File: src/rtl/cpu_pkg.sv
`default_nettype none
// ============================================================================
// Module   : cpu_pkg
// Purpose  : Shared state encoding, opcode/op fields and datapath select codes
//            for the CPU controller.
// Revision : 1.0 - initial release
// ============================================================================
package cpu_pkg;

    localparam int WORD_W = 16;

    typedef logic [2:0] state_t;

    localparam state_t ST_WAIT      = 3'd0;
    localparam state_t ST_DECODE    = 3'd1;
    localparam state_t ST_WRITE_IMM = 3'd2;
    localparam state_t ST_GET_A     = 3'd3;
    localparam state_t ST_GET_B     = 3'd4;
    localparam state_t ST_ALU       = 3'd5;
    localparam state_t ST_WRITE_REG = 3'd6;

    localparam logic [2:0] OPC_MOV = 3'b110;
    localparam logic [2:0] OPC_ALU = 3'b101;

    // op field meaning depends on opcode: MOV uses IMM/REG, ALU uses the rest
    localparam logic [1:0] OP_IMM = 2'b10;
    localparam logic [1:0] OP_REG = 2'b00;
    localparam logic [1:0] OP_ADD = 2'b00;
    localparam logic [1:0] OP_CMP = 2'b01;
    localparam logic [1:0] OP_AND = 2'b10;
    localparam logic [1:0] OP_MVN = 2'b11;

    localparam logic [1:0] ALU_ADD  = 2'b00;
    localparam logic [1:0] ALU_SUB  = 2'b01;
    localparam logic [1:0] ALU_AND  = 2'b10;
    localparam logic [1:0] ALU_NOTB = 2'b11;

    localparam logic VSEL_IMM = 1'b1;
    localparam logic VSEL_C   = 1'b0;

endpackage
`default_nettype wire

File: src/rtl/instr_decoder.sv
`default_nettype none
// ============================================================================
// Module   : instr_decoder
// Purpose  : Splits the instruction register into its fields and produces the
//            sign-extended 8-bit and 5-bit immediates.
// Revision : 1.0 - initial release
// ============================================================================
module instr_decoder
    import cpu_pkg::*;
(
    input  logic [WORD_W-1:0] i_ir,
    output logic [2:0]        o_opcode,
    output logic [1:0]        o_op,
    output logic [2:0]        o_rn,
    output logic [2:0]        o_rd,
    output logic [1:0]        o_sh,
    output logic [2:0]        o_rm,
    output logic [WORD_W-1:0] o_sximm8,
    output logic [WORD_W-1:0] o_sximm5
);

    assign o_opcode = i_ir[15:13];
    assign o_op     = i_ir[12:11];
    assign o_rn     = i_ir[10:8];
    assign o_rd     = i_ir[7:5];
    assign o_sh     = i_ir[4:3];
    assign o_rm     = i_ir[2:0];

    assign o_sximm8 = {{8{i_ir[7]}}, i_ir[7:0]};
    assign o_sximm5 = {{11{i_ir[4]}}, i_ir[4:0]};

endmodule
`default_nettype wire

File: src/rtl/cpu_controller.sv
`default_nettype none
// ============================================================================
// Module   : cpu_controller
// Purpose  : Instruction register and Moore control FSM that sequences the
//            datapath control inputs one state per clock.
// Revision : 1.0 - initial release
// ============================================================================
module cpu_controller
    import cpu_pkg::*;
(
    input  logic              clk,
    input  logic              reset_n,
    input  logic [WORD_W-1:0] in,
    input  logic              load,
    input  logic              s,
    output logic              w,
    output logic [WORD_W-1:0] datapath_in,
    output logic [WORD_W-1:0] aselin,
    output logic [WORD_W-1:0] bselin,
    output logic              vsel,
    output logic [2:0]        writenum,
    output logic [2:0]        readnum,
    output logic              write,
    output logic              loada,
    output logic              loadb,
    output logic              loadc,
    output logic              loads,
    output logic              asel,
    output logic              bsel,
    output logic [1:0]        shift,
    output logic [1:0]        ALUop
);

    state_t            r_state;
    state_t            w_next_state;
    logic [WORD_W-1:0] r_ir;

    logic [2:0] w_opcode;
    logic [1:0] w_op;
    logic [2:0] w_rn;
    logic [2:0] w_rd;
    logic [1:0] w_sh;
    logic [2:0] w_rm;

    logic w_is_mov_imm;
    logic w_is_mov_reg;
    logic w_is_alu;
    logic w_is_cmp;
    logic w_is_mvn;

    instr_decoder u_decoder (
        .i_ir     (r_ir),
        .o_opcode (w_opcode),
        .o_op     (w_op),
        .o_rn     (w_rn),
        .o_rd     (w_rd),
        .o_sh     (w_sh),
        .o_rm     (w_rm),
        .o_sximm8 (datapath_in),
        .o_sximm5 (bselin)
    );

    assign aselin = '0;

    assign w_is_mov_imm = (w_opcode == OPC_MOV) && (w_op == OP_IMM);
    assign w_is_mov_reg = (w_opcode == OPC_MOV) && (w_op == OP_REG);
    assign w_is_alu     = (w_opcode == OPC_ALU);
    assign w_is_cmp     = w_is_alu && (w_op == OP_CMP);
    assign w_is_mvn     = w_is_alu && (w_op == OP_MVN);

    always_ff @(posedge clk) begin
        if (!reset_n) begin
            r_state <= ST_WAIT;
            r_ir    <= '0;
        end else begin
            r_state <= w_next_state;
            if ((r_state == ST_WAIT) && load) begin
                r_ir <= in;
            end
        end
    end

    always_comb begin
        w_next_state = ST_WAIT;
        w            = 1'b0;
        vsel         = VSEL_C;
        writenum     = 3'd0;
        readnum      = 3'd0;
        write        = 1'b0;
        loada        = 1'b0;
        loadb        = 1'b0;
        loadc        = 1'b0;
        loads        = 1'b0;
        asel         = 1'b0;
        bsel         = 1'b0;
        shift        = 2'b00;
        ALUop        = ALU_ADD;

        case (r_state)
            ST_WAIT: begin
                w            = 1'b1;
                w_next_state = s ? ST_DECODE : ST_WAIT;
            end
            ST_DECODE: begin
                // Anything not matched here is illegal and falls back to WAIT
                if (w_is_mov_imm)                 w_next_state = ST_WRITE_IMM;
                else if (w_is_mov_reg || w_is_mvn) w_next_state = ST_GET_B;
                else if (w_is_alu)                 w_next_state = ST_GET_A;
                else                               w_next_state = ST_WAIT;
            end
            ST_WRITE_IMM: begin
                writenum     = w_rn;
                vsel         = VSEL_IMM;
                write        = 1'b1;
                w_next_state = ST_WAIT;
            end
            ST_GET_A: begin
                readnum      = w_rn;
                loada        = 1'b1;
                w_next_state = ST_GET_B;
            end
            ST_GET_B: begin
                readnum      = w_rm;
                loadb        = 1'b1;
                w_next_state = ST_ALU;
            end
            ST_ALU: begin
                shift        = w_sh;
                loadc        = 1'b1;
                asel         = w_is_mov_reg;
                ALUop        = w_is_mov_reg ? ALU_ADD : w_op;
                loads        = w_is_cmp;
                w_next_state = w_is_cmp ? ST_WAIT : ST_WRITE_REG;
            end
            ST_WRITE_REG: begin
                writenum     = w_rd;
                vsel         = VSEL_C;
                write        = 1'b1;
                w_next_state = ST_WAIT;
            end
            default: w_next_state = ST_WAIT;
        endcase

        // Keep datapath registers from committing on the reset edge
        if (!reset_n) begin
            write = 1'b0;
            loada = 1'b0;
            loadb = 1'b0;
            loadc = 1'b0;
            loads = 1'b0;
        end
    end

endmodule
`default_nettype wire

File: config.mk
export PLATFORM = asap7
export DESIGN_NAME = cpu_controller
export DESIGN_NICKNAME = d
export VERILOG_FILES = /design/src/rtl/cpu_pkg.sv /design/src/rtl/instr_decoder.sv /design/src/rtl/cpu_controller.sv
export SDC_FILE = /design/constraint.sdc
export NUM_CORES = 1
export LEC_CHECK = 0
export ABC_AREA = 1
export CAP_MARGIN = 20
export CORE_ASPECT_RATIO = 2
export CORE_MARGIN = 1
export CORE_UTILIZATION = 47
export CORNER = TC
export CTS_CLUSTER_DIAMETER = 40
export CTS_CLUSTER_SIZE = 24
export DETAILED_ROUTE_END_ITERATION = 12
export DONT_BUFFER_PORTS = 1
export GPL_TIMING_DRIVEN = 0
export PLACE_DENSITY = 0.69
export SLEW_MARGIN = 0
export SYNTH_ARGS = -nofsm -noshare
export SYNTH_HDL_FRONTEND = slang
export SYNTH_SLANG_ARGS = --single-unit
File: constraint.sdc
# times in ps, capacitances in fF
create_clock -name clk -period 600 [get_ports clk]
set_input_delay 120 -clock clk [delete_from_list [all_inputs] [get_ports clk]]
set_output_delay 120 -clock clk [all_outputs]
set_load 5 [all_outputs]
File: asap7_excerpts/config.mk
# Some lines of asap7/config.mk
# A value set with ?= is a default, which the design's own settings replace.
export DONT_USE_CELLS          = *x1p*_ASAP7* *xp*_ASAP7*
export DONT_USE_CELLS          += SDF* ICG*
export MIN_ROUTING_LAYER       ?= M2
export MIN_CLK_ROUTING_LAYER   ?= M4
export MAX_ROUTING_LAYER       ?= M7
File: asap7_excerpts/tech.lef
# Some lines of asap7/lef/asap7_tech_1x_201209.lef
LAYER M1
  TYPE ROUTING ;
  DIRECTION VERTICAL ;
  PITCH 0.036 ;
  WIDTH 0.018 ;
END M1
LAYER M2
  TYPE ROUTING ;
  DIRECTION HORIZONTAL ;
  WIDTH 0.018 ;
  PITCH 0.045 0.036 ;
END M2
LAYER M3
  TYPE ROUTING ;
  DIRECTION VERTICAL ;
  PITCH 0.036 ;
  WIDTH 0.018 ;
END M3
LAYER M4
  TYPE ROUTING ;
  DIRECTION HORIZONTAL ;
  PITCH 0.048 ;
  WIDTH 0.024 ;
END M4
LAYER M5
  TYPE ROUTING ;
  DIRECTION VERTICAL ;
  PITCH 0.048 ;
  WIDTH 0.024 ;
END M5
LAYER M6
  TYPE ROUTING ;
  DIRECTION HORIZONTAL ;
  PITCH 0.064 ;
  WIDTH 0.032 ;
END M6
LAYER M7
  TYPE ROUTING ;
  DIRECTION VERTICAL ;
  PITCH 0.064 ;
  WIDTH 0.032 ;
  TYPE ROUTING ;
  DIRECTION VERTICAL ;
END M7
# Some lines of asap7/lef/asap7sc7p5t_28_R_1x_220121a.lef
SITE asap7sc7p5t
  CLASS CORE ;
  SIZE 0.054 BY 0.270 ;
END asap7sc7p5t
File: asap7_excerpts/setRC.tcl
# Some lines of asap7/setRC.tcl
# kohm/um and fF/um, for estimates until the routed wires are extracted.
set_layer_rc -layer M2 -resistance 4.62311E-02 -capacitance 1.84542E-01
set_layer_rc -layer M3 -resistance 3.63251E-02 -capacitance 1.53955E-01
set_layer_rc -layer M4 -resistance 2.03083E-02 -capacitance 1.89434E-01
set_layer_rc -layer M5 -resistance 1.93005E-02 -capacitance 1.71593E-01
set_layer_rc -layer M6 -resistance 1.18619E-02 -capacitance 1.76146E-01
set_layer_rc -layer M7 -resistance 1.25311E-02 -capacitance 1.47030E-01
set_wire_rc -signal -resistance 3.23151E-02 -capacitance 1.73323E-01
set_wire_rc -clock -resistance 5.13971E-02 -capacitance 1.44549E-01
File: asap7_excerpts/cells.lib
/* An excerpt, not the whole library; the values are those that the flow read. Cells: for some kinds
   of gate, the type with the most instances after synthesis of the first run. It also covers part
   of the worst setup path after synthesis of the first run. Delay tables are given for some arcs of
   that path, cut to the rows and columns near its slews and loads. Units and nominal conditions,
   the same in each file, are given once. Other cells, attributes and tables are omitted. */
/* asap7/lib/NLDM/asap7sc7p5t_AO_RVT_TT_nldm_211120.lib.gz */
library (asap7sc7p5t_AO_RVT_TT_nldm_211120) {
  delay_model : table_lookup;
  capacitive_load_unit (1,ff);
  leakage_power_unit : "1pW";
  time_unit : "1ps";
  voltage_unit : "1V";
  input_threshold_pct_fall : 50;
  input_threshold_pct_rise : 50;
  nom_temperature : 25;
  nom_voltage : 0.7;
  output_threshold_pct_fall : 50;
  output_threshold_pct_rise : 50;
  slew_lower_threshold_pct_fall : 10;
  slew_lower_threshold_pct_rise : 10;
  slew_upper_threshold_pct_fall : 90;
  slew_upper_threshold_pct_rise : 90;
  operating_conditions (PVT_0P7V_25C) {
    process : 1;
    temperature : 25;
    voltage : 0.7;
  }
  cell (AOI21x1_ASAP7_75t_R) {
    area : 0.11664;
    leakage_power () {
      value : 126.959;
    }
    pin (Y) {
      direction : output;
      function : "(!A1 * !B) + (!A2 * !B)";
      max_capacitance : 23.04;
    }
    pin (A1) {
      direction : input;
      capacitance : 1.11252;
    }
    pin (A2) {
      direction : input;
      capacitance : 0.963289;
    }
    pin (B) {
      direction : input;
      capacitance : 1.13437;
    }
  }
}
/* asap7/lib/NLDM/asap7sc7p5t_INVBUF_RVT_TT_nldm_220122.lib.gz */
library (asap7sc7p5t_INVBUF_RVT_TT_nldm_211120) {
  lu_table_template (delay_template_7x7_x1) {
    variable_1 : input_net_transition;
    variable_2 : total_output_net_capacitance;
  }
  cell (BUFx2_ASAP7_75t_R) {
    area : 0.0729;
    leakage_power () {
      value : 136.426;
    }
    pin (Y) {
      direction : output;
      function : "A";
      max_capacitance : 92.16;
    }
    pin (A) {
      direction : input;
      capacitance : 0.534279;
    }
  }
  cell (INVx1_ASAP7_75t_R) {
    area : 0.04374;
    leakage_power () {
      value : 51.1588;
    }
    pin (Y) {
      direction : output;
      function : "!A";
      max_capacitance : 46.08;
    }
    pin (A) {
      direction : input;
      capacitance : 0.619928;
    }
  }
  cell (INVx2_ASAP7_75t_R) {
    area : 0.05832;
    pin (Y) {
      direction : output;
      function : "!A";
      max_capacitance : 92.16;
      timing () {
        related_pin : "A";
        timing_sense : negative_unate;
        timing_type : combinational;
        cell_fall (delay_template_7x7_x1) {
          index_1 ("5, 10");
          index_2 ("5.76, 11.52");
          values ( \
            "12.8499, 22.1735", \
            "14.5092, 23.8839" \
          );
        }
      }
    }
    pin (A) {
      direction : input;
      capacitance : 1.19281;
    }
  }
}
/* asap7/lib/NLDM/asap7sc7p5t_SIMPLE_RVT_TT_nldm_211120.lib.gz */
library (asap7sc7p5t_SIMPLE_RVT_TT_nldm_211120) {
  lu_table_template (delay_template_7x7_x1) {
    variable_1 : input_net_transition;
    variable_2 : total_output_net_capacitance;
  }
  cell (AND3x1_ASAP7_75t_R) {
    area : 0.08748;
    pin (Y) {
      direction : output;
      function : "(A * B * C)";
      max_capacitance : 46.08;
      timing () {
        related_pin : "A";
        timing_sense : positive_unate;
        timing_type : combinational;
        cell_rise (delay_template_7x7_x1) {
          index_1 ("40, 80, 160");
          index_2 ("1.44, 2.88, 5.76");
          values ( \
            "34.7693, 41.3084, 53.1461", \
            "41.366, 47.9587, 60.032", \
            "50.8046, 57.4809, 69.4922" \
          );
        }
      }
    }
    pin (A) {
      direction : input;
      capacitance : 0.589755;
    }
    pin (B) {
      direction : input;
      capacitance : 0.553015;
    }
    pin (C) {
      direction : input;
      capacitance : 0.55229;
    }
  }
  cell (NOR2x1_ASAP7_75t_R) {
    area : 0.08748;
    pin (Y) {
      direction : output;
      function : "(!A * !B)";
      max_capacitance : 46.08;
      timing () {
        related_pin : "A";
        timing_sense : negative_unate;
        timing_type : combinational;
        cell_rise (delay_template_7x7_x1) {
          index_1 ("20, 40");
          index_2 ("1.44, 2.88, 5.76, 11.52");
          values ( \
            "16.6966, 22.4117, 33.688, 56.1423", \
            "20.6124, 27.3509, 39.1046, 61.6119" \
          );
        }
      }
    }
    pin (A) {
      direction : input;
      capacitance : 1.00136;
    }
    pin (B) {
      direction : input;
      capacitance : 1.01718;
    }
  }
}
# Word level (Yosys, flattened, before mapping)
# Index checks and enable logic that the tools add are counted.
word_totals:
  word_cells: 46
  register_bits: 19
  in_bits: 20
  mem_bits_ro: 0
  mem_bits_rw: 0
  output_inout_bits: 67
  latch_bits: 0
  memories: 0
classes:
  n_div: 0
  n_mul: 0
  magnitude_cmp: 0
  bitwise: 0
  muxes: 24
  n_shift: 0
  addsub: 0
  reduce_logical: 9
  eq_ne: 11
op_table:
  columns: ["cell", "n"]
  rows:
  - ["$eq A3 B3 Y1 const B", 5]
  - ["$pmux W3 S5", 1]
  - ["$mux W1", 14]
  - ["$pmux W3 S2", 2]
  - ["$mux W3", 3]
  - ["$mux W2", 4]
  - ["$eq A3 B2 Y1 const B", 2]
  - ["$logic_and A1 B1 Y1", 5]
  - ["$eq A2 B2 Y1 const B", 2]
  - ["$eq A3 B1 Y1 const B", 1]
  - ["$logic_not A3 Y1", 1]
  - ["$eq A2 B1 Y1 const B", 1]
  - ["$logic_not A2 Y1", 1]
  - ["$reduce_or A2 Y1", 1]
  - ["$logic_or A1 B1 Y1", 1]

# Logic depth before layout (Yosys ltp)
# Gate-level depths: netlist of the first run.
logic_depth:
  depth_word: 6
  mapped_depth: 6
  mapped_depth_nobuf: 6

# Cells and area by module
# A second synthesis of the first run with hierarchy kept.
hier_totals:
  cells_unflattened: 202
  hier_area_um2: 21.535
modules_own_cells:
  columns: ["mod", "instances", "cells_per_inst", "area_per_inst_um2", "seq_area_each_um2"]
  rows:
  - ["cpu_controller", 1, 154, 18.035, 5.540]
  - ["instr_decoder", 1, 48, 3.499, 0.000]

# Least setup slack after synthesis of the first run
# OpenSTA, ideal clock, no wires.
synth_path:
  kind: "in2out"
  from: "in reset_n"
  to: "out loads"
  stages: 3
  t_arrival_ps: 229.3
  required_time_ps: 480.0
  n_path_buf: 0
  slack_ps: 250.7
  cell_sequence: "INVx2 -> NOR2x1 -> AND3x1"
synth_between:
  elab_chain_len: 1
synth_lines:
  columns: ["item", "line", "text"]
  rows:
  - ["start, declared", "cpu_controller.sv:12", "input logic reset_n,"]
  - ["$mux W1", "cpu_controller.sv:145", "if (!reset_n) begin"]
  - ["end, declared", "cpu_controller.sv:27", "output logic loads,"]
# No other way between the ends.

# Worst setup path after layout of the first run
layout_path:
  from: "reg r_state[0]"
  to: "out loads"
layout_between:
  elab_chain_len: 3
layout_lines:
  columns: ["item", "line", "text"]
  rows:
  - ["start, declared", "cpu_controller.sv:34", "state_t r_state;"]
  - ["start signal, assigned", "cpu_controller.sv:76", "r_state <= w_next_state;"]
  - ["$eq A3 B3 Y1", "cpu_controller.sv:99", "case (r_state)"]
  - ["$mux W1", "cpu_controller.sv:99", null]
  - ["$mux W1", "cpu_controller.sv:145", null]
# No other way between the ends.

# Cells and area after synthesis of the first run, for the excerpt's cell types
synth_cell_usage:
  columns: ["lib_cell", "n", "area_um2"]
  rows:
  - ["BUFx2", 52, 3.791]
  - ["INVx1", 21, 0.919]
  - ["AOI21x1", 20, 2.333]
  - ["NOR2x1", 15, 1.312]
  - ["AND3x1", 4, 0.350]
  - ["INVx2", 2, 0.117]
  - ["types not in the excerpt (17)", 68, 11.489]
  - ["total", 182, 20.310]

# Cell delays on the worst setup path before layout of the first run
# OpenSTA, ideal clock, no wires.
synth_launch:
  kind: "in2out"
  input_arrival_ps: 120.0
synth_arcs:
  columns: ["lib_cell", "arc", "edges", "in_slew_ps", "load_fF", "cell_delay_ps"]
  rows:
  - ["INVx2", "A -> Y", "rise -> fall", 0.0, 10.70, 19.1]
  - ["NOR2x1", "A -> Y", "fall -> rise", 37.0, 5.59, 37.6]
  - ["AND3x1", "A -> Y", "rise -> rise", 54.6, 5.00, 52.5]
synth_capture:
  t_arrival_ps: 229.3
  required_time_ps: 480.0
  slack_ps: 250.7

==> out/metrics.cfg, run 1 <==
[drt]
drt_wl_total_um = 372
drt-pass1-iter-count = 2
vias_per_cell = 4.97
initialDrtViolationCount = 37
maxUsedRoutingLayer = M5
wl_per_cell_um = 1.38
route.antenna.remaining_nets = 0
drc = 0
route.vias.total = 1342
dr_wl_m4_um = 60
route.m3.wl_um = 141
length_of_routed_wiring_on_m2_um = 122

[timing]
final.setup_skew_ps = 2.90
fraction_of_the_cycle_the_final_worst_path_needs_pct = 67.5
max_slew_margin_pct = 77.2
rsz0062_at_grt = no
setup_viol = 0
fin_crit_ps = 405
hold_violations = 0
report.final.slew_viol_count = 0
fmax_mhz = 2470
worst_pin_slew_ps = 73.0
fin_setup_tns_ps = 0
hold_slack_ps = 66.7

[layout]
commonest_cells_after_routing_fill_and_taps_aside = BUFx2, INVx1, AOI21x1
drive_above_1_share_pct = 42.1
layout.nets = 223
register_area_um2 = 5.54
area_growth_pct = 15.3
multiInputGateArea_um2 = 9.11
layout.cells.most_common = BUFx2
num_antenna_cells = 0
nFillCells = 250

[grt]
grt_first_pass_wirelength_um = 568
grtUsageTotal_pct = 6.01
globalRouteOverflowTotal = 0
maximum_number_of_pins_on_one_net_before_global_route_repair = 14
first_global_vias = 1284

[setup_path]
critPathLaunchType = flop
critical_path_arrival_ps = 285
timing.critical_path.cells = INVx1, NAND3x2, NOR2x1, AND3x1
timing_worst_setup_path_type = reg -> out
worst_r2r_startpoint = r_state[2]
cell_with_the_biggest_individual_delay_on_the_critical_path = DFFHQNx1
reg2regPathDepth = 5
critPathTopFamily = simple AND/OR/NAND/NOR gates
element_type_at_the_critical_path_end = output pin
biggest_fanout_along_the_worst_timing_path = 7
worst-endpoint-required_ps = 480
timing.rr.end = r_ir[3]
worst-path-buf-inv = 1
critPathMaxStageDelay_ps = 74
setup.reg_to_reg.worst_slack_ps = 378

[status]
run_status = finished, final reports clean

[power]
pwr-share-comb_pct = 36.3
leakagePower_nw = 19.9
p_per_area_nw_per_um2 = 4550
share_seq_of_total_power_pct = 41.0
switching_share_pct = 37.8
clock_power_share_pct = 22.7
vdd.ir_drop.worst_mv = 1.20
power_switching_mw = 0.0402
internal-power_mw = 0.0662

[min_path]
timing.hold.worst.start = r_ir[5]
hold_depth = 2
hold_path_class = reg -> reg
holdPathEnd = r_ir[5]

[floorplan]
fp.dieW_um = 6.65
die_area_um2 = 75.1
floorplan.initialDensity_pct = 48.2
placement_rows = 34
top_level_ports = 87
core-area_um2 = 42.1
die_h_um = 11.3

[yosys]
flip_flop_and_latch_count_after_synthesis = 19
post_synth_inst_count = 182
yosys_warnings = 1
ys_types = 23
synthesized_area_per_cell_um2 = 0.112
synth.cell_area_um2 = 20.3
synth.area.top_cells = DFFHQNx1, BUFx2, AOI21x1
synth.yosys.seq_area_share_pct = 27.3
synth_largest_area_cell = DFFHQNx1
synth_top_cell_area_share_pct = 27.3

[clock_tree]
post_cts_hold_buffer_count = 0
number_of_buffers_created_by_cts = 3
ctsHtreeMaxLevel = 1
clk_root_buffer_cell = BUFx2
clock_latency_late_sink_ps = 46
clock_transition_time_at_the_flip_flop_clock_pins_of_the_worst_setup_and_hold_paths_ps = 34
post_cts.resized_instances = 0
clkSinkCount = 19
tritoncts_clock_tree = done
cts_max_path_buffers = 2
postCtsSetupRepairBufs = 0

[placement]
portBuffers = 0
hpwlAfterDp_um = 332
gp_congestion = 0.531

[run]
max-cap-violations = 0

==> cell families after synthesis <==
group	Yosys count	share of synthesized area (%)
buffers and inverters	80	27.6
DFF	19	27.3
and+or+nand+nor	36	19.5
other	1	0.215
AOI/OAI and AO/OA	46	25.3
==> cells in the mapped netlist <==
cell type and count:
BUFx2 52, BUFx6f 3, AOI21x1 20, TIELOx1 1, OAI21x1 3, AO21x1 1, INVx1 21, BUFx12f 1
AND2x2 3, NAND3x2 1, NAND3x1 4, BUFx3 1, DFFHQNx1 19, NAND2x1 5, OA21x2 16, AND3x1 4
NAND2x2 1, INVx2 2, AO32x1 3, AND3x4 1, AO22x1 3, NOR3x1 2, NOR2x1 15
==> flip-flops by register name, summed over array words and instances (netlist names) <==
register and flops:
r_ir 16, r_state 3
==> worst max path at each step <==
| stage | startpoint | end | slack (ps) | cells after the start |
|---|---|---|---|---|
| after floorplan | reset_n | loads | 251 | 3 |
| after global placement | reset_n | loads | 238 | 3 |
| after detailed placement | reset_n | loads | 238 | 3 |
| after CTS | r_state[0] | loads | 192 | 4 |
| after global routing | r_state[0] | loads | 182 | 4 |
| final | r_state[0] | loads | 195 | 4 |
==> per-layer routing <==
| layer | global-route usage, % | vias up |
|---|---|---|
| M7 | 0 | - |
| M6 | 0 | 0 |
| M5 | 4.99 | 0 |
| M4 | 4.51 | 51 |
| M3 | 9.27 | 108 |
| M2 | 11.7 | 630 |
| M1 | - | 553 |
==> cell type report <==
cell class | count | area share, %
clock buffer | 4 | 1.81
tap | 68 | 8.47
tie | 17 | 3.18
buffer | 57 | 19.6
inverter | 23 | 4.42
sequential | 19 | 23.7
multi-input combinational | 82 | 38.9
==> power groups by stage <==
stage | combinational, mW | sequential (mW) | clock [mW]
3_3_place_gp | 0.0387 | 0.0453 | 0
2_1_floorplan | 0.0370 | 0.0450 | 0
3_5_place_dp | 0.0389 | 0.0453 | 0
5_1_grt | 0.0402 | 0.0439 | 0.0253
6_report | 0.0387 | 0.0436 | 0.0241
4_1_cts | 0.0389 | 0.0437 | 0.0243
==> worst min-delay path, stage by stage (launching register included) <==
cell and delay [ps]:
DFFHQNx1 58, AOI21x1 12, OA21x2 16
==> per-stage QoR <==
stage | worst slack (ps) | util [%] | area [um2] | cells | total power [mW]
6_report | 195 | 55.6 | 23.4 | 270 | 0.106
5_1_grt | 182 | 55.6 | 23.4 | 270 | 0.109
4_1_cts | 192 | 55.6 | 23.4 | 270 | 0.107
3_5_place_dp | 238 | 54.6 | 23.0 | 266 | 0.0842
3_3_place_gp | 238 | 54.6 | 23.0 | 266 | 0.0839
2_1_floorplan | 251 | - | 21.0 | 198 | 0.0819
No activity file was read; power rests on OpenSTA's default activity.
==> inputs of run 2 (changes only) <==
- PLACE_DENSITY: 0.69 -> 0.72
- clock period: 600 -> 364 ps (I/O delays scaled with it)
==> run 2 against run 1 <==
Clock power up 64%; register-to-register slack lost 230 ps; final cell count stayed put; first-iteration DRC count down 57%; clock-buffer cell count is the same; non-clock buffer count stayed put; sequential share of layout area is essentially flat; largest cell class unchanged.
==> out/metrics.cfg, run 2 (synthesis gave the netlist of run 1 again) <==
[status]
run_status = finished, final reports clean

[clock_tree]
clock_latency_late_sink_ps = 45  ; about the same
number_of_buffers_created_by_cts = 3  ; unchanged
cts_max_path_buffers = 2  ; unchanged
clkSinkCount = 19  ; unchanged
tritoncts_clock_tree = done
ctsHtreeMaxLevel = 1  ; unchanged
clock_transition_time_at_the_flip_flop_clock_pins_of_the_worst_setup_and_hold_paths_ps = 35  ; about the same
clk_root_buffer_cell = BUFx2

[timing]
fmax_mhz = 2840
fin_crit_ps = 353
worst_pin_slew_ps = 73.8  ; +0.796 ps
fraction_of_the_cycle_the_final_worst_path_needs_pct = 96.9
setup_viol = 0  ; unchanged
fin_setup_tns_ps = 0  ; unchanged
final.setup_skew_ps = 2.76  ; -0.139 ps
setup_ws_ps = 11.4  ; -183 ps
hold_violations = 0  ; unchanged
max_slew_margin_pct = 76.9  ; -0.25 points
rsz0062_at_grt = no
report.final.slew_viol_count = 0  ; unchanged

[drt]
drt-pass1-iter-count = 2  ; unchanged
drc = 0  ; unchanged
vias_per_cell = 5.07  ; +2.0%
drt_wl_total_um = 376  ; +1.1%
wl_per_cell_um = 1.39  ; +1.1%
route.antenna.remaining_nets = 0  ; unchanged
route.vias.total = 1369  ; +2.0%
initialDrtViolationCount = 16  ; -57%

[setup_path]
critPathMaxStageDelay_ps = 79  ; +6 ps
critPathLaunch = r_state[2]
timing_worst_setup_path_type = reg -> out
worst-endpoint-required_ps = 291  ; -189 ps
timing.critical_path.cells = INVx2, NAND3x2, NOR2x1, AND3x2
worst_r2r_startpoint = r_state[0]
element_type_at_the_critical_path_end = output pin
timing.rr.end = r_ir[9]
cell_with_the_biggest_individual_delay_on_the_critical_path = DFFHQNx2
reg2regPathDepth = 4  ; -1
setup.reg_to_reg.worst_slack_ps = 144  ; -233 ps
biggest_fanout_along_the_worst_timing_path = 7  ; unchanged
critical_path_arrival_ps = 280  ; -6 ps
setup.worst_path.end = loads
crit_cells = 4  ; unchanged
critPathTopFamily = simple AND/OR/NAND/NOR gates
worst-path-buf-inv = 1  ; unchanged
critPathLaunchType = flop

[layout]
register_area_um2 = 5.55  ; +0.26%
largest_register_ffs = 16  ; unchanged
largest_regs = r_ir x16, r_state x3
nFillCells = 264  ; +5.6%
commonest_cells_after_routing_fill_and_taps_aside = BUFx2, INVx1, AOI21x1
layout.cells.most_common = BUFx2
finish.cell_count_without_fillers = 270  ; unchanged
area_growth_pct = 15.5
drive_above_1_share_pct = 43.6  ; +1.5 points
num_antenna_cells = 0  ; unchanged
multiInputGateArea_um2 = 9.13  ; +0.16%
layout.nets = 223  ; unchanged
register_ranked_first_by_flip_flop_count = r_ir

[floorplan]
die_area_um2 = 75.1  ; unchanged
fp.dieW_um = 6.65  ; unchanged
placement_rows = 34  ; unchanged
floorplan.initialDensity_pct = 48.2  ; unchanged
die_h_um = 11.3  ; unchanged
top_level_ports = 87  ; unchanged
core-area_um2 = 42.1  ; unchanged

[run]
max-cap-violations = 0  ; unchanged

[grt]
grt_first_pass_wirelength_um = 579  ; +1.9%
maximum_number_of_pins_on_one_net_before_global_route_repair = 14  ; unchanged
first_global_vias = 1328  ; +3.4%
grtUsageTotal_pct = 6.04  ; +0.021 points
globalRouteOverflowTotal = 0  ; unchanged

[power]
vdd.ir_drop.worst_mv = 2.25  ; +88%
power_switching_mw = 0.0663  ; +65%
report.power.total_mw = 0.175  ; +65%
leakagePower_nw = 20.0  ; +0.68%
pwr-share-comb_pct = 36.3  ; about the same
share_seq_of_total_power_pct = 41.1  ; about the same
p_per_area_nw_per_um2 = 7480  ; +65%
internal-power_mw = 0.109  ; +65%
clock_power_share_pct = 22.6  ; about the same
switching_share_pct = 37.8  ; about the same

[placement]
post-place-cells = 266  ; unchanged
hpwlAfterDp_um = 330  ; -0.66%
gp_congestion = 0.529  ; -0.53%
dp_worst_setup_slack_ps = 55.9  ; -182 ps
portBuffers = 0  ; unchanged

[min_path]
timing.hold.worst.start = in[5]
hold_path_class = in -> reg

run 2: worst min-delay path by stage:
stage,depth (start not counted),slack [ps],endpoint
3_3_place_gp,2,68,r_ir[9]
2_1_floorplan,2,66,r_ir[10]
6_report,1,27,r_ir[5]
5_1_grt,1,23,r_ir[5]
4_1_cts,1,26,r_ir[5]
3_5_place_dp,2,69,r_ir[2]
run 2: cell type report:
type	count	share of cell area [%]
Buffer	57	19.5
Sequential cell	19	23.7
Clock buffer	4	1.80
Inverter	23	4.47
Tap cell	68	8.45
Multi-Input combinational cell	82	38.9
Tie cell	17	3.17
run 2: power by group through the flow:
stage	sequential (mW)	combinational [mW]	clock, mW
floorplan	0.0742	0.0609	0
global placement	0.0746	0.0636	0
detailed placement	0.0748	0.0641	0
CTS	0.0721	0.0642	0.0399
global route	0.0725	0.0663	0.0413
finish	0.0721	0.0638	0.0396
run 2: what timing repair did:
| action | CTS | global route |
|---|---|---|
| hold buffers | 0 | 0 |
| setup endpoints to repair | 0 | 1 |
| gates resized for setup | 0 | 3 |
| setup buffers | 0 | 0 |
run 2: worst register-to-register path: cells and delay by family (launching register included):
kind,cells,stage delay [ps]
flip-flops,1,76
AND/OR/NAND/NOR,2,75
buffers and inverters,1,33
AO/OA/AOI/OAI,1,26
run 2: metrics by stage:
| step | cell area [um2] | hold slack [ps] | util [%] |
|---|---|---|---|
| 2_1_floorplan | 21.0 | 66.3 | - |
| 3_3_place_gp | 23.0 | 68.2 | 54.6 |
| 3_5_place_dp | 23.0 | 68.9 | 54.6 |
| 4_1_cts | 23.4 | 26.4 | 55.6 |
| 5_1_grt | 23.5 | 23.2 | 55.7 |
| 6_report | 23.5 | 26.6 | 55.7 |
run 2: routing by layer:
layer / routed length (um) / vias to the layer above / part of all wire, % / global-route usage (%)
M1: - / 553 / - / -
M4: 66 / 44 / 18 / 4.86
M5: 35 / 0 / 9.3 / 3.60
M6: 0 / 0 / 0 / 0
M3: 153 / 112 / 41 / 10.2
M2: 121 / 660 / 32 / 11.6
M7: 0 / - / 0 / 0
==> inputs of run 3 (changes only) <==
- CORE_ASPECT_RATIO: 2 -> unset
==> run 3 against run 2 <==
Global-route usage grew 0.43 points; sequential power about the same; register-to-register slack worse by 2 ps; setup slack worse by 0.17 ps; routed wire length rose by 4.0%; critical path type unchanged.
==> out/metrics.cfg, run 3 (synthesis gave the netlist of run 1 again) <==
[layout]
register_ranked_first_by_flip_flop_count = r_ir
layout.cells.most_common = BUFx2
drive_above_1_share_pct = 43.1  ; -0.50 points
layout.nets = 223  ; unchanged
num_antenna_cells = 0  ; unchanged
commonest_cells_after_routing_fill_and_taps_aside = BUFx2, INVx1, AOI21x1
finish.cell_count_without_fillers = 250  ; -7.4%
largest_register_ffs = 16  ; unchanged
final_util_pct = 54.0  ; -1.7 points
finish.instance_area_um2 = 22.9  ; -2.5%
area_growth_pct = 12.6
largest_regs = r_ir x16, r_state x3

[clock_tree]
tritoncts_clock_tree = done
clk_root_buffer_cell = BUFx2
clkSinkCount = 19  ; unchanged
cts_max_path_buffers = 2  ; unchanged
clock_latency_late_sink_ps = 46  ; about the same
clock_transition_time_at_the_flip_flop_clock_pins_of_the_worst_setup_and_hold_paths_ps = 35  ; about the same
ctsHtreeMaxLevel = 1  ; unchanged
postCtsSetupRepairBufs = 0  ; unchanged
number_of_buffers_created_by_cts = 3  ; unchanged

[timing]
fin_crit_ps = 353  ; +0.171 ps
final.setup_skew_ps = 4.51  ; +1.74 ps
fmax_mhz = 2840  ; about the same
max_slew_margin_pct = 77.4  ; +0.45 points
setup_viol = 0  ; unchanged
rsz0062_at_grt = no
report.final.slew_viol_count = 0  ; unchanged
hold_violations = 0  ; unchanged
fraction_of_the_cycle_the_final_worst_path_needs_pct = 96.9  ; about the same
fin_setup_tns_ps = 0  ; unchanged
worst_pin_slew_ps = 72.4  ; -1.45 ps

[floorplan]
fp.dieW_um = 8.57  ; +29%
core-area_um2 = 42.3  ; +0.48%
die_area_um2 = 73.5  ; -2.1%
top_level_ports = 87  ; unchanged
floorplan.initialDensity_pct = 48.0  ; -0.23 points
die_h_um = 8.57  ; -24%
placement_rows = 24  ; -29%

[placement]
hpwlAfterDp_um = 337  ; +2.2%
gp_congestion = 0.507  ; -4.2%
post-place-cells = 246  ; -7.5%
portBuffers = 0  ; unchanged
post_dp_cell_area_um2 = 22.4  ; -2.5%

[drt]
maxUsedRoutingLayer = M5
drc = 0  ; unchanged
drt_wl_total_um = 391  ; +4.0%
route.vias.total = 1342  ; -2.0%
wl_per_cell_um = 1.56  ; +12%
drt-pass1-iter-count = 2  ; unchanged
route.antenna.remaining_nets = 0  ; unchanged
initialDrtViolationCount = 14  ; -2
vias_per_cell = 5.37  ; +5.9%
route.m3.wl_um = 159  ; +3.9%
length_of_routed_wiring_on_m2_um = 155  ; +28%
dr_wl_m4_um = 41  ; -38%

[power]
p_per_area_nw_per_um2 = 7680  ; +2.6%
report.power.total_mw = 0.175  ; about the same
leakagePower_nw = 20.0  ; -0.24%
vdd.ir_drop.worst_mv = 1.53  ; -32%

[setup_path]
setup.reg_to_reg.worst_slack_ps = 142  ; -2 ps
worst-endpoint-required_ps = 291  ; about the same
reg2regPathDepth = 4  ; unchanged
critical_path_arrival_ps = 280  ; about the same
timing.rr.end = r_ir[10]
element_type_at_the_critical_path_end = output pin
setup.worst_path.end = loads
timing_worst_setup_path_type = reg -> out
critPathLaunchType = flop
worst_r2r_startpoint = r_state[0]
biggest_fanout_along_the_worst_timing_path = 7  ; unchanged
critPathLaunch = r_state[2]

[grt]
globalRouteOverflowTotal = 0  ; unchanged
grt_first_pass_wirelength_um = 603  ; +4.1%
maximum_number_of_pins_on_one_net_before_global_route_repair = 14  ; unchanged
grtUsageTotal_pct = 6.47  ; +0.43 points
first_global_vias = 1287  ; -3.1%

[min_path]
hold_path_class = in -> reg

[run]
max-cap-violations = 0  ; unchanged

[status]
run_status = finished, final reports clean

## run 3: cell types whose count changed in the layout (fill, tap and decap cells not counted)
| cell | before | now |
|---|---|---|
| AND3x2 | 1 | 0 |
| AND3x1 | 3 | 4 |
## run 3: what timing repair did
item	4_1_cts	5_1_grt
gates resized for setup	0	2
hold buffers	0	0
endpoints found under the setup margin	0	1
## run 3: stage by stage
step                setup slack [ps]  hold WS [ps]
floorplan                       78.4          66.3
global placement                64.6          67.9
detailed placement              64.2          68.4
CTS                             5.46          25.1
global route                    2.96          24.0
finish                          11.3          26.3
## run 3: worst min-delay path by stage
stage          slack, ps      from  cells past startpoint         end
5_1_grt               24    in[11]                      1    r_ir[11]
4_1_cts               25         s                      2  r_state[0]
6_report              26    in[11]                      1    r_ir[11]
3_5_place_dp          68   r_ir[7]                      2     r_ir[7]
3_3_place_gp          68   r_ir[7]                      2     r_ir[7]
2_1_floorplan         66  r_ir[10]                      2    r_ir[10]
## run 3: layout make-up
| class | count | area, um2 |
|---|---|---|
| plain buffers | 57 | 4.58 |
| flip-flops and latches | 19 | 5.55 |
| fillers | 247 | 19.5 |
| well taps | 48 | 1.40 |
| tie cells | 17 | 0.744 |
| inverters | 23 | 1.05 |
| multi-input cells | 82 | 9.11 |
| clock buffers | 4 | 0.423 |
## run 3: where the power goes
| part | leakage, nW | internal [mW] | switching, mW |
|---|---|---|---|
| combinational | 15.1 | 0.0218 | 0.0422 |
| clock | 0.512 | 0.0200 | 0.0195 |
| sequential | 4.35 | 0.0673 | 0.00461 |
## run 3: worst max-delay path, stage by stage (launching register included)
cell and delay [ps]:
DFFHQNx2 80, INVx2 31, NAND3x2 27, NOR2x1 39, AND3x1 54
## run 3: metal layers
layer	vias up	GRT usage (%)
M7	-	0
M6	0	0
M5	0	4.08
M4	45	3.13
M3	99	10.9
M2	645	13.8
M1	553	-
